**config.mk**
```make
export PLATFORM = ihp-sg13g2
export DESIGN_NAME = mux_nto1_reg
export DESIGN_NICKNAME = d
export VERILOG_FILES = /design/src/rtl/mux_nto1_reg.sv
export SDC_FILE = /design/constraint.sdc
export NUM_CORES = 1
export LEC_CHECK = 0
export BUFFER_PORTS_ARGS = -buffer_cell sg13g2_buf_2
export CAP_MARGIN = 15
export CORE_AREA = 18 18 81 84
export CTS_CLUSTER_DIAMETER = 100
export CTS_CLUSTER_SIZE = 6
export DETAILED_ROUTE_END_ITERATION = 10
export DIE_AREA = 0 0 99 102
export PLACE_DENSITY = 0.66
export SLEW_MARGIN = 20
export SYNTH_ARGS = -nofsm -noshare
export SYNTH_HDL_FRONTEND = slang
export SYNTH_SLANG_ARGS = --single-unit
```
**constraint.sdc**
```tcl
create_clock -name clk -period 1.35 [get_ports clk]
set_clock_uncertainty 0.15 [all_clocks]
set_input_delay 0.135 -clock clk [delete_from_list [all_inputs] [get_ports clk]]
set_output_delay 0.135 -clock clk [all_outputs]
set_load 0.02 [all_outputs]
```
**src/rtl/mux_nto1_reg.sv**
```systemverilog
// mux_nto1_reg: N-to-1 channel multiplexer with a one-entry registered output.
//
// Optional feature macro: MUX_SCAN_EN
//    defined   : mode=1 selects auto-scan, where an internal counter walks the
//                channels 0..N_CH-1 and captures one per free output slot.
//    undefined : direct select only; the mode port is present but ignored.
//
// Ports
//    clk        rising-edge clock
//    rst_n      asynchronous active-low reset
//    in_data    N_CH packed channels of W bits; channel k at [k*W +: W]
//    sel        requested channel (direct mode)
//    sel_valid  sel is valid this cycle
//    sel_ready  a select is accepted this cycle (low during reset and in scan)
//    mode       0 = direct, 1 = auto-scan (only with MUX_SCAN_EN)
//    out_data   captured channel data (zero for an out-of-range select)
//    out_ch     channel index that produced out_data
//    out_err    captured select was >= N_CH
//    out_valid  output register holds a result
//    out_ready  downstream consumes the result this cycle
module mux_nto1_reg #(
   parameter int unsigned N_CH = 32,
   parameter int unsigned W    = 1,
   localparam int unsigned SEL_W = $clog2(N_CH)
) (
   input  logic                clk,
   input  logic                rst_n,
   input  logic [N_CH*W-1:0]   in_data,
   input  logic [SEL_W-1:0]    sel,
   input  logic                sel_valid,
   output logic                sel_ready,
   input  logic                mode,
   output logic [W-1:0]        out_data,
   output logic [SEL_W-1:0]    out_ch,
   output logic                out_err,
   output logic                out_valid,
   input  logic                out_ready
);

   logic             slot_free;
   logic             cap;
   logic [SEL_W-1:0] cap_ch;
   logic [W-1:0]     cap_data;
   logic             cap_err;

   assign slot_free = !out_valid || out_ready;

`ifdef MUX_SCAN_EN
   localparam logic [SEL_W-1:0] LAST_CH = SEL_W'(N_CH - 1);

   logic             mode_q;
   logic [SEL_W-1:0] scan_cnt;
   logic             scan_start;
   logic [SEL_W-1:0] scan_ch;

   // A 0->1 mode edge forces channel 0 even if the counter holds a stale value
   // from an earlier scan period.
   assign scan_start = mode && !mode_q;
   assign scan_ch    = scan_start ? '0 : scan_cnt;

   always_comb begin
      if (mode) begin
         sel_ready = 1'b0;
         cap       = rst_n && slot_free;
         cap_ch    = scan_ch;
      end else begin
         sel_ready = rst_n && slot_free;
         cap       = sel_valid && sel_ready;
         cap_ch    = sel;
      end
   end

   always_ff @(posedge clk or negedge rst_n) begin
      if (!rst_n) begin
         mode_q   <= 1'b0;
         scan_cnt <= '0;
      end else begin
         mode_q <= mode;
         if (mode && cap)
            scan_cnt <= (scan_ch == LAST_CH) ? '0 : scan_ch + SEL_W'(1);
         else if (scan_start)
            scan_cnt <= '0;
      end
   end
`else
   logic unused_mode;
   assign unused_mode = mode;

   always_comb begin
      sel_ready = rst_n && slot_free;
      cap       = sel_valid && sel_ready;
      cap_ch    = sel;
   end
`endif

   // Compare-and-pick rather than a variable part-select so an out-of-range
   // index simply yields zero instead of reading past in_data.
   always_comb begin
      cap_data = '0;
      for (int unsigned k = 0; k < N_CH; k++) begin
         if (cap_ch == SEL_W'(k))
            cap_data = in_data[k*W +: W];
      end
   end

   assign cap_err = (32'(cap_ch) >= N_CH);

   always_ff @(posedge clk or negedge rst_n) begin
      if (!rst_n) begin
         out_valid <= 1'b0;
         out_data  <= '0;
         out_ch    <= '0;
         out_err   <= 1'b0;
      end else if (cap) begin
         out_valid <= 1'b1;
         out_data  <= cap_data;
         out_ch    <= cap_ch;
         out_err   <= cap_err;
      end else if (out_ready) begin
         out_valid <= 1'b0;
      end
   end

endmodule

```
# Word level (Yosys, flattened, before mapping)
# Index checks and enable logic that the tools add are counted.
[classes] mux=34 eq_ne=31 reduce_logical=6
[ops] cell="5-bit == test, second input constant" n=16
[ops] cell="5-bit by 4-bit == test with 1-bit output, second input constant" n=8
[ops] cell="1-bit 2-to-1 mux" n=34
[ops] cell="5-bit by 3-bit == test with 1-bit output, second input constant" n=4
[ops] cell="5-bit by 2-bit == test with 1-bit output, second input constant" n=2
[ops] cell="5-bit by 1-bit == test with 1-bit output, second input constant" n=1
[ops] cell="5-bit zero test" n=1
[ops] cell="1-bit logical AND" n=2
[ops] cell="2-bit nonzero test" n=1
[ops] cell="1-bit zero test" n=1
[ops] cell="1-bit logical OR" n=1
[word_totals] regBits=7 input_bits=42 out_inout_bits=9

# Longest topological paths before layout
# Gate-level depths: netlist of run 1.
[logic_depth] depth_word=33 ltp_mapped=7

# Least setup slack after synthesis of run 1
# Ideal clock, no wire load.
[synth_timing] path_type="input to register" start="input port sel[1]" end="register out_data" stages=7 n_path_buf=1 setup_time_ps=119 arrival_ps=811 setup_slack_ps=269 cell_sequence="buf_16 mux2_1 nand3_1 nand3_1 nor4_1 a221oi_1 a21o_1"
[synth_between] elab_chain_len=33 elab_cells_between_ends=64
[synth_lines] item="start, declared" line="29" source="input logic [SEL_W-1:0] sel,"
[synth_lines] item="5-bit zero test" line="101" source="if (cap_ch == SEL_W'(k))"
[synth_lines] item="1-bit 2-to-1 mux (31 in a row)" line="101"
[synth_lines] item="1-bit 2-to-1 mux (*)" line="101"
[synth_lines] item="end signal, assigned" line="116" source="out_data <= cap_data;"
[synth_lines] item="end, declared" line="33" source="output logic [W-1:0] out_data,"
# Every way passes the cells marked *; elsewhere a longest branch is shown, timed or not.
# A chain may end at the register's enable or synchronous reset.

# Final worst setup path of run 1
[layout_timing] start="input port sel[2]" end="register out_data"
# The elaborated chain is that of the path after synthesis.

==> metrics.md, run 1 <==
| Metric | Value |
|---|---|
| Outcome | complete, no violations |
| Peak Freq | 897.5 MHz |
| DRT Pass-1 Iters | 5 |
| Switching share of power | roughly a quarter |
| CP Data Arrival Time | 1000 ps |
| H-tree depth | 1 |
| P&R area growth vs syn | 29.59% |
| Largest net degree at the start of global routing | 9 |
| CP Class | in -> reg |
| Power share of the clock group | ~16% |
| Hold Violations, Final | 0 |
| Clk Latency, worst-skew pair | 150 ps |
| Post-route DRC violation count | 0 |
| Max Slew Vio Count | 0 |
| Total CTS buffers | 3 |
| # rows | 17 |
| Critical Path RT | 1240 ps |
| Hold Crit Class | in -> reg |
| Clk pin slew, worst setup/hold paths | 50 ps |
| Synth Warn # | 1 |
| Lkg Pwr | 154.6 nW |
| Setup TNS | 0 ps |
| Final setup fails | 0 |
| Vias post-DR | roughly 750 |
| Slew headroom | 93.78% |
| First DRT Iteration DRCs | between 40 and 50 |
| Final Util | 40.23% |
| Syn Nets | 126 |
| Mapped Area | ~0.0012 mm^2 |
| Vias in the first global route | approximately 800 |
| Well Taps | 0 |
| Die area | 0.01010 mm^2 |
| I/O pin total | 51 |
| Yosys top cell area share | 27.55% |
| Internal power | 0.0004569 W |
| Startpoint Class | primary input |
| Routed WL | 3317 um |
| Die W | just under 100 um |
| Sequential power share | 55.0% |
| Antenna violation net count after detailed routing | 0 |
| First-pass GRT wire length | 4896 um |
| Clock Tree Buf Depth | 2 |
| Max-fanout violation count | 0 |
| Clock tree sinks | 7 |
| Post-CTS Resized | 0 |
| Vias/cell | 5.445 |
| Overall routing resource usage | 4.474% |
| WL/cell | 24.21 um |
| Combinational share of power | about 29% |
| Post-synth top flop | dfrbpq_1 |
| CTS Hold Bufs | 0 |
| Sw power | 0.0001443 W |
| Final cell count without fillers | 137 |
| Fin crit period | 1114 ps |
| Die Y | roughly 100 um |
| Layout cell share with drive strength beyond 1 | about 42% |
| Max-cap violations | 0 |
| Port bufs | 48 |
| Routability congestion estimate | approximately 0.53 |
| Least-Margin Pin Slew | about 160 ps |
| Pwr/cell area | 372.8 mW/mm^2 |
| Initial antenna violation count | 0 |
| Post-Synthesis Cells | 84 |
| Post-route clock period utilization | 82.54% |
| Initial core utilization | between 30% and 40% |
| Antenna diodes | 0 |
| Synth unique cells | 27 |
| Critical path capture point type | register |
| CTS tree | built |
| RSZ-0062 raised after global routing | no |
| CTS root buf | buf_2 |
| Seq/Total Area, Yosys | 27.55% |
| Ranking of synthesized cells by area | dfrbpq_1 (28%), mux2_1 (13%), buf_8 (7.6%), nand3_1 (7.3%), nand2_1 (5.2%) |
| Setup Fix Bufs, Post-CTS | 0 |
| #FFs+latches synth | 7 |
| Maximum VDD drop | approximately 440 uV |
| Most common cell in the netlist | nand3_1 |
| Top cells by instance count after synthesis | nand3_1 (10), mux2_1 (9), nand2_1 (9) |
| Nets@finish | 180 |
| Core Region | between 0.004 and 0.005 mm^2 |
| Gr ovfl total | 0 |
| Worst-path fanout max | 8 |
| Detail Placement HPWL | ~2900 um |
| Synth Area per Inst | 14.82 um^2 |
| Placed insts | 133 |
| Hold slack final | 40.09 ps |
| Dominant cell type by area after synthesis | dfrbpq_1 |
per-stage QoR:
step	total power [W]	area [um^2]	worst slack (ps)
after floorplan	0.0004423	1245	269.5
after global placement	0.0005076	1580	86.87
after detailed placement	0.0005129	1580	74.20
after CTS	0.0006075	1613	234.9
after global routing	0.0006304	1613	122.6
final	0.0006014	1613	235.8
registers in the layout (all words and copies together), names as in the netlist:
| name | count |
|---|---|
| out_ch | 5 |
| out_data | 1 |
| out_valid | 1 |
kinds of logic (layout without fill, tap and decap cells):
family	count (synthesis)	after routing	share of synthesized area, %
other	1	1	0.5832
flip-flops	7	7	27.55
buffers and inverters	10	63	14.43
AND/OR/NAND/NOR	42	42	31.20
AO/OA/AOI/OAI	14	14	11.51
multiplexers	10	10	14.72
power groups by stage:
stage | Clock (W) | Sequential, W | Combinational, W
finish | 0.0000937 | 0.000331 | 0.000177
global route | 0.000103 | 0.000333 | 0.000194
CTS | 0.0000965 | 0.000331 | 0.000180
detailed placement | 0 | 0.000334 | 0.000179
global placement | 0 | 0.000333 | 0.000175
floorplan | 0 | 0.000352 | 0.0000907
routing by layer:
layer   up-vias  GRT usage (%)  wire (um)
Metal1      414              -          -
Metal2      322          11.19       1695
Metal3       10          7.098       1571
Metal4        0              0         50
Metal5        -              0          0
cell usage in the layout (no fill, tap or decap):
cell / n
a21o_1: 1
a21oi_1: 3
a221oi_1: 1
a22oi_1: 4
and2_1: 2
buf_1: 6
buf_2: 53
dfrbpq_1: 7
inv_1: 3
inv_2: 1
mux2_1: 9
mux2_2: 1
nand2_1: 9
nand2b_1: 3
nand3_1: 10
nand3b_1: 1
nand4_1: 5
nor2_2: 1
nor2b_1: 3
nor2b_2: 1
nor3_1: 4
nor4_1: 2
o21ai_1: 5
or2_2: 1
tielo: 1
worst max-delay path, cell delays in order:
cell,delay (ps)
buf_2,110
buf_1,120
inv_2,70
nand4_1,60
nand4_1,120
nor4_1,150
a221oi_1,110
a21o_1,130
final timing paths:
| path | start | to | slack, ps | cells past startpoint |
|---|---|---|---|---|
| worst min register to register | out_ch[3] | out_ch[3] | 140 | 2 |
| min in group asynchronous | rst_n | out_ch[1] | 80 | 1 |
| worst max-delay path | sel[2] | out_data | 240 | 8 |
| worst max register to register | out_valid | out_ch[4] | 260 | 5 |
| max in group asynchronous | rst_n | out_data | 950 | 1 |
| worst min-delay path | sel[4] | out_ch[4] | 40 | 2 |
final cells by class:
cell class / instances / area (um^2)
inverters: 3 / 18.14
fillers: 281 / 2397
tie cells: 1 / 7.258
flip-flops and latches: 7 / 342.9
multi-input cells: 66 / 714.9
repair buffers: 56 / 497.1
clock inverters: 1 / 5.443
clock buffers: 3 / 27.22
Power figures use the tool's default switching activity.
==> run 2: changes to the inputs <==
Settings changed: ABC_AREA set to 1, PLACE_DENSITY 0.66 to 0.67.
Clock period 1.35 ns to 0.95 ns, I/O delays scaled along.
==> run 2 against run 1 <==
  * Sequential power grew 42%
  * Non-clock buffer count is 11 higher
  * Area after synthesis fell by 3.5%
  * Worst setup slack worse by 210 ps
  * Critical path type is now reg -> reg
  * Via count is 22% higher
  * The run now ends with hold timing unresolved
  * Count of clock-buffer cells in the layout unchanged
==> metrics.md, run 2 <==
| Metric | Value |
|---|---|
| Syn Nets | 152 |
| Vias/cell | 5.101 |
| Total CTS buffers | 3 |
| I/O pin total | 51 |
| CP Class | reg -> reg |
| Well Taps | 0 |
| Combinational share of power | between 30% and 40% |
| Critical path capture point type | register |
| Overall routing resource usage | 5.371% |
| Total power | 0.0008708 W |
| Post-synth top flop | dfrbpq_1 |
| Peak Freq | 1083 MHz |
| Max-fanout violation count | 0 |
| Biggest regs | out_ch x5, out_data x1, out_valid x1 |
| Seq/Total Area, Yosys | between 20 and 30% |
| CP Data Arrival Time | 790 ps |
| Sw power | around 0.00022 W |
| Hold Violations, Final | 1 |
| WHS Path Cells | 3 |
| CTS root buf | buf_2 |
| Die Y | 102 um |
| Clk Latency, worst-skew pair | 150 ps |
| Routability congestion estimate | between 0.5 and 0.6 |
| Hold Crit Class | in -> reg |
| Gr ovfl total | 0 |
| RSZ-0062 raised after global routing | yes |
| Most common cell in the netlist | nand3_1 |
| P&R area growth vs syn | 56.34% |
| Violated checks | hold timing |
| Critical Path RT | roughly 820 ps |
| First DRT Iteration DRCs | 50 |
| Outcome | finished with violations |
| Least-Margin Pin Slew | 191.3 ps |
| H-tree depth | 1 |
| # rows | 17 |
| Clk pin slew, worst setup/hold paths | 40 ps |
| Startpoint Class | register |
| Dominant cell type by area after synthesis | dfrbpq_1 |
| Ranking of synthesized cells by area | dfrbpq_1 (29%), nand3_1 (25%), nand2_1 (10%), nor2_1 (6.0%), nor2_2 (5.4%) |
| Hold slack final | -2.651 ps |
| Initial antenna violation count | 0 |
| Antenna diodes | 0 |
| Clock tree sinks | 7 |
| Largest net degree at the start of global routing | 9 |
| Detail Placement HPWL | 3271 um |
| Port bufs | 48 |
| Biggest register | out_ch |
| Clock Tree Buf Depth | 2 |
| Power share of the clock group | 14.8% |
| Vias post-DR | 913 |
| Maximum VDD drop | ~2400 uV |
| Nets@finish | 222 |
| Post-Synthesis Cells | between 100 and 150 |
| Vias in the first global route | between 900 and 1000 |
| Sequential power share | 53.8% |
| Commonest non-fill, non-tap cell in the layout | buf_2 |
| Final setup fails | 0 |
| Yosys top cell area share | 28.55% |
| Setup TNS | 0 ps |
| Synth Area per Inst | 10.92 um^2 |
| #FFs+latches synth | 7 |
| Setup ws final | 26.72 ps |
| Mapped Area | 0.001201 mm^2 |
| Top cells by instance count after synthesis | nand3_1 (33), nand2_1 (17), inv_1 (11) |
| CTS tree | built |
| Synth unique cells | 16 |
| Post-route clock period utilization | a little over nine tenths |
| First-pass GRT wire length | 5997 um |
| Slew headroom | 92.37% |
| Most frequent cells in the layout | buf_2 (50), nand3_1 (33), nand2_1 (16), buf_1 (14) |
| Initial core utilization | 29.95% |
| Worst-path fanout max | 8 |
| Max Slew Vio Count | 0 |
| Die area | 0.01010 mm^2 |
| WL/cell | 21.46 um |
| Lkg Pwr | 138.3 nW |
| Core Region | 0.004010 mm^2 |
| Switching share of power | 25.09% |
| DRT Pass-1 Iters | 4 |
| Post-route DRC violation count | 0 |
| Internal power | 0.0006521 W |
| Layout cell share with drive strength beyond 1 | 41.34% |
| Dpl ws | -113.2 ps |
| R2r worst-path depth | 5 |
| Synth Warn # | 1 |
| Fin crit period | around 900 ps |
| Max FFs per register | 5 |
| Die W | around 99 um |
| Max-cap violations | 0 |
| Routed WL | 3841 um |
| Antenna violation net count after detailed routing | 0 |
| Pwr/cell area | 463.7 mW/mm^2 |
run 2: path summary, 6_finish.rpt:
kind                                  end  slack, ps      start
worst max register to register  out_ch[3]         30  out_valid
worst min-delay path            out_ch[4]         -3     sel[4]
worst min register to register  out_ch[0]        140  out_ch[0]
worst max-delay path            out_ch[3]         30  out_valid
min in group asynchronous       out_valid        180      rst_n
max in group asynchronous       out_ch[3]        440      rst_n
run 2: per-layer routing:
layer	routed length (um)	up-vias	GRT usage, %
Metal3	1593	14	7.878
Metal4	78	0	0
Metal1	-	501	-
Metal2	2169	398	14.25
Metal5	0	-	0
run 2: power groups by stage:
| stage | combinational (W) | sequential [W] | clock (W) |
|---|---|---|---|
| after floorplan | 0.0000889 | 0.000496 | 0 |
| after global placement | 0.000251 | 0.000471 | 0 |
| after detailed placement | 0.000258 | 0.000471 | 0 |
| after CTS | 0.000259 | 0.000467 | 0.000132 |
| after global routing | 0.000299 | 0.000471 | 0.000150 |
| final | 0.000273 | 0.000469 | 0.000129 |
run 2: layout make-up:
cell class              instances  area [um^2]
fillers                       284         2132
multi-input cells              85        747.5
repair buffers                 67        642.3
flip-flops and latches          7        344.7
inverters                      15        103.4
clock buffers                   3        27.22
tie cells                       1        7.258
clock inverters                 1        5.443
run 2: timing repair:
item                                    4_1_cts  5_1_grt
setup buffers                                 0        6
endpoints found under the setup margin        0        4
endpoints found under the hold margin         1        0
gates resized for setup                       0       10
run 2: critical path, cell delays in order, from the launching register on:
cell and delay (ps):
dfrbpq_2 190, nor2b_2 80, nor2b_2 60, nand2_2 110, buf_8 110, o21ai_1 90
run 2: through the flow:
step / area [um^2] / util (%) / hold slack (ps) / cells
3_3_place_gp: 1758 / 43.85 / 125.6 / 169
5_1_grt: 1878 / 46.83 / 0.7636 / 179
3_5_place_dp: 1758 / 43.85 / 129.1 / 169
2_1_floorplan: 1212 / - / 42.01 / 110
4_1_cts: 1791 / 44.66 / -7.375 / 173
6_report: 1878 / 46.83 / -2.651 / 179
run 2: logic make-up (layout without fill, tap and decap cells):
family          Yosys count  count (layout)  synth area share [%]
compound gates            5               5                 3.776
buf+inv                  17              86                 9.517
flops                     7               7                 28.55
other cells               1               1                0.6042
simple gates             80              80                 57.55
